[src/rtl/regdst_pipe_mux.sv]
// regdst_pipe_mux: register-destination selector feeding a valid-tagged delay line.
// Picks one of N_IN channels or one of two constant addresses, loads the choice
// into stage 0 on a load strobe, and shifts it STAGES deep so the address lines up
// with write-back. Flush kills every in-flight entry. Illegal selector codes set a
// sticky error flag.
module regdst_pipe_mux #(
    parameter int WIDTH   = 5,
    parameter int N_IN    = 3,
    parameter int SEL_W   = 3,
    parameter int CONST_A = 29,
    parameter int CONST_B = 31,
    parameter int STAGES  = 2
) (
    input  logic                    clk,
    input  logic                    reset,
    input  logic                    flush,
    input  logic                    load,
    input  logic                    err_clr,
    input  logic [SEL_W-1:0]        selector,
    input  logic [N_IN*WIDTH-1:0]   data_in,
    output logic [WIDTH-1:0]        data_out,
    output logic                    out_valid,
    output logic                    sel_err
);

    logic [WIDTH-1:0]  sel_val;
    logic              sel_ill;

    logic [WIDTH-1:0]  data_q [STAGES];
    logic [WIDTH-1:0]  data_d [STAGES];
    logic [STAGES-1:0] valid_q;
    logic [STAGES-1:0] valid_d;
    logic              sel_err_q;
    logic              sel_err_d;

    // Selection mux: channels first, then the two constants, anything else falls back to channel 0.
    always_comb begin
        sel_val = data_in[0 +: WIDTH];
        sel_ill = 1'b0;
        for (int i = 0; i < N_IN; i++) begin
            if (selector == SEL_W'(i)) begin
                sel_val = data_in[i*WIDTH +: WIDTH];
            end
        end
        if (selector == SEL_W'(N_IN)) begin
            sel_val = WIDTH'(CONST_A);
        end else if (selector == SEL_W'(N_IN + 1)) begin
            sel_val = WIDTH'(CONST_B);
        end else if (int'(selector) > N_IN + 1) begin
            sel_ill = 1'b1;
        end
    end

    // Next state of the delay line and the sticky error; data keeps moving under flush.
    always_comb begin
        for (int k = 0; k < STAGES; k++) begin
            data_d[k] = data_q[k];
        end
        valid_d    = '0;
        data_d[0]  = load ? sel_val : data_q[0];
        valid_d[0] = load & ~flush;
        for (int k = 1; k < STAGES; k++) begin
            data_d[k]  = data_q[k-1];
            valid_d[k] = valid_q[k-1] & ~flush;
        end
        // Set beats clear when both happen on the same edge.
        sel_err_d = (load & sel_ill & ~flush) | (sel_err_q & ~err_clr);
    end

    // State registers with synchronous reset that overrides everything else.
    always_ff @(posedge clk) begin
        if (reset) begin
            for (int k = 0; k < STAGES; k++) begin
                data_q[k] <= '0;
            end
            valid_q   <= '0;
            sel_err_q <= 1'b0;
        end else begin
            for (int k = 0; k < STAGES; k++) begin
                data_q[k] <= data_d[k];
            end
            valid_q   <= valid_d;
            sel_err_q <= sel_err_d;
        end
    end

    assign data_out  = data_q[STAGES-1];
    assign out_valid = valid_q[STAGES-1];
    assign sel_err   = sel_err_q;

endmodule
[config.mk]
export PLATFORM = asap7
export DESIGN_NAME = regdst_pipe_mux
export DESIGN_NICKNAME = d
export VERILOG_FILES = /design/src/rtl/regdst_pipe_mux.sv
export SDC_FILE = /design/constraint.sdc
export NUM_CORES = 1
export LEC_CHECK = 0
export BUFFER_PORTS_ARGS = -buffer_cell BUFx3_ASAP7_75t_R
export CORE_UTILIZATION = 48
export CORNER = TC
export CTS_CLUSTER_SIZE = 16
export DETAILED_ROUTE_END_ITERATION = 12
export HOLD_SLACK_MARGIN = 6.0
export PLACE_DENSITY_LB_ADDON = 0.25
export SYNTH_ARGS = -nofsm -noshare
export SYNTH_HDL_FRONTEND = slang
export SYNTH_SLANG_ARGS = --single-unit
[constraint.sdc]
# times in ps, capacitances in fF
create_clock -name clk -period 201 [get_ports clk]
set_input_delay 60.3 -clock clk [delete_from_list [all_inputs] [get_ports clk]]
set_output_delay 60.3 -clock clk [all_outputs]
set_load 10 [all_outputs]
==> results.py <==
metrics = {
    "logic_synthesis": {
        "syn-num-nets": 99,
        "synth_compound_area_share_pct": 27.9,
        "avgSynthCellArea_sq_um": 0.129,
        "synthTopCellsByArea": "DFFHQNx1 39%, AND2x2 8.0%, AO221x1 7.4%, OA22x2 7.4%, OA211x2 5.9%",
        "netlist_instances": 76,
        "synth_top_area_share_pct": 38.6,
        "ys_seq_area_share_pct": 38.6,
        "synthAdderAreaFrac_pct": 0,
        "synth-simple-area-share_pct": 21.4,
        "ys_types": 19,
        "syn_area_sq_um": 9.83,
        "synth_comb_area_leader": "compound AO/OA/AOI/OAI gates",
        "yosysTopAreaCell": "DFFHQNx1",
        "synth-seq-cells": 13,
        "synth_xor_area_share_pct": 0,
        "yosys_warnings": 1,
    },
    "worst_setup_path": {
        "crit_slowest_cell": "DFFHQNx1",
        "crit_family": "flip-flops",
        "critPathMaxFanout": 2,
        "worst-path-buf-inv": 2,
        "cp_data_required_time_ps": 141,
        "endpoint_kind": "primary output",
        "path_class": "register to primary output",
        "arrival_ps": 138,
        "startpoint_type": "register",
        "cp_slowest_stage_delay_ps": 56,
        "crit_chain": "INVx1 -> BUFx6f",
    },
    "clock_network": {
        "h-tree-depth": 1,
        "clk_pin_slew_ps": 23,
        "cts_buffer_depth": 2,
        "root_buffer": "BUFx2",
        "numCtsBuffers": 3,
        "cts_sinks": 13,
        "cts_hold_buf": 0,
        "cts_tree": "done",
        "clock_latency_ps": 40,
    },
    "routing": {
        "routed_wl_microns": 176,
        "drc_errors": 0,
        "wl_per_cell_microns": 1.21,
        "vias": 790,
        "drt.antenna.violating_nets": 0,
        "drtIter0Drc": 21,
        "drt_pass1_iterations": 2,
        "viasPerCell": 5.45,
    },
    "finish": {
        "fin_cells": 145,
        "final_common_cell": "BUFx3",
        "final_cell_mix": "34 x BUFx3, 13 x DFFHQNx1, 11 x INVx1, 9 x AND2x2, 6 x NOR2x1",
        "fin_nets": 137,
        "utilization_pct": 71.8,
        "n_antenna_cell": 0,
        "final_cell_area_sq_um": 13.9,
        "drive_gt1_share_pct": 60.2,
        "syn2layout_area_growth_pct": 41.5,
    },
    "floorplan": {
        "die_w_microns": 6.52,
        "rows": 16,
        "chipHeight_microns": 6.52,
        "core_area_sq_um": 19.4,
        "start_util_pct": 50.8,
        "dieArea_sq_um": 42.6,
        "io_pins": 30,
    },
    "pwr": {
        "irDropWorstVdd_mv": 4.66,
        "power_leakage_uw": 0.0123,
        "power_per_cell_area_nw_per_um2": 13000,
    },
    "global_route": {
        "grt_max_degree": 10,
        "grt_pass1_vias": 768,
        "track_usage_pct": 5.50,
        "grt_pass1_wl_microns": 296,
        "grt_remaining_overflow": 0,
    },
    "sta": {
        "max_freq_mhz": 5040,
        "whs_ps": 33.6,
        "worst_pin_slew_ps": 35.4,
        "finalHoldViolCount": 0,
        "setup_viol": 0,
        "fin_skew_ps": 2.03,
        "fin_crit_ps": 198,
        "relSlewSlack_pct": 88.9,
        "slew_violations": 0,
        "min_period_over_period_pct": 98.6,
        "rsz0062_at_grt": "true",
    },
    "placement": {
        "dpl.hpwl_microns": 155,
        "port_buffers": 29,
        "routabilityCongestion": 0.471,
        "dpl.cell_count": 140,
        "placed_area_sq_um": 13.4,
    },
    "hold_path": {
        "hold_class": "input port to register",
    },
    "outcome": {
        "status": "completed",
    },
    "flow_run": {
        "maxCapViolations": 0,
    },
}
[cell usage after synthesis (all sizes together)]
cell    number
OA211        5
AO21         5
AND4         1
AO221        6
OA21         1
OA22         5
BUF          4
INV         14
NOR2         7
AND3         2
AND2         9
OR3          3
OR2          1
DFFHQN      13
[cell type report]
cell class / count / area [sq um]
clock buffer: 4 / 0.292
fill: 114 / 5.45
timing repair buffer: 37 / 3.38
multi-input combinational: 45 / 4.84
sequential: 13 / 3.79
inverter: 14 / 0.671
tap: 32 / 0.933
[per-layer routing]
metal	vias up	GRT usage [%]	wire length (microns)
M7	-	0	0
M6	0	0	0
M5	0	4.41	16
M4	17	2.70	20
M3	47	10.2	77
M2	392	10.0	62
M1	334	-	-
[power by group]
part / internal, uW / switching, uW / total, uW
combinational: 27.6 / 24.0 / 51.6
clock: 20.2 / 23.6 / 43.8
sequential: 83.1 / 1.92 / 85.0
total: 131 / 49.6 / 180
[repair_timing]
action	CTS	global route
resized for setup	1	2
setup endpoints to repair	1	2
setup buffers	1	0
hold endpoints to repair	0	0
[worst register-to-register path, stage by stage, from the launching register on]
cell and delay [ps]:
DFFHQNx1 56, BUFx3 23, OA22x2 25, NOR2x1 10
[registers in the layout, indices dropped and copies added (netlist names)]
name     count
sel_err      1
data_q      10
valid_q      2
[cells by family (layout without fill, tap and decap cells)]
family,Yosys count,count (layout)
AOI/OAI and AO/OA,22,22
buffers and inverters,18,55
DFF,13,13
and+or+nand+nor,23,23
[worst paths after layout]
| check | startpoint | endpoint | slack (ps) | cells after the start |
|---|---|---|---|---|
| worst max-delay path | sel_err$_SDFF_PP0_ | sel_err | 3 | 2 |
| worst min-delay path | load | valid_q[0]$_SDFF_PP0_ | 34 | 2 |
| worst max register to register | sel_err$_SDFF_PP0_ | sel_err$_SDFF_PP0_ | 78 | 3 |
| worst min register to register | data_q[0][4]$_SDFFE_PP0P_ | data_q[0][9]$_SDFF_PP0_ | 49 | 1 |
[metrics by stage]
step / setup TNS [ps] / setup WS (ps) / power (uW)
6_report: 0 / 2.76 / 180
5_1_grt: -3.78 / -3.78 / 186
4_1_cts: 0 / 0.903 / 181
3_5_place_dp: -19.2 / -7.05 / 139
3_3_place_gp: -6.24 / -2.97 / 139
2_1_floorplan: 0 / 12.0 / 122
(Power assumes the default switching activity.)
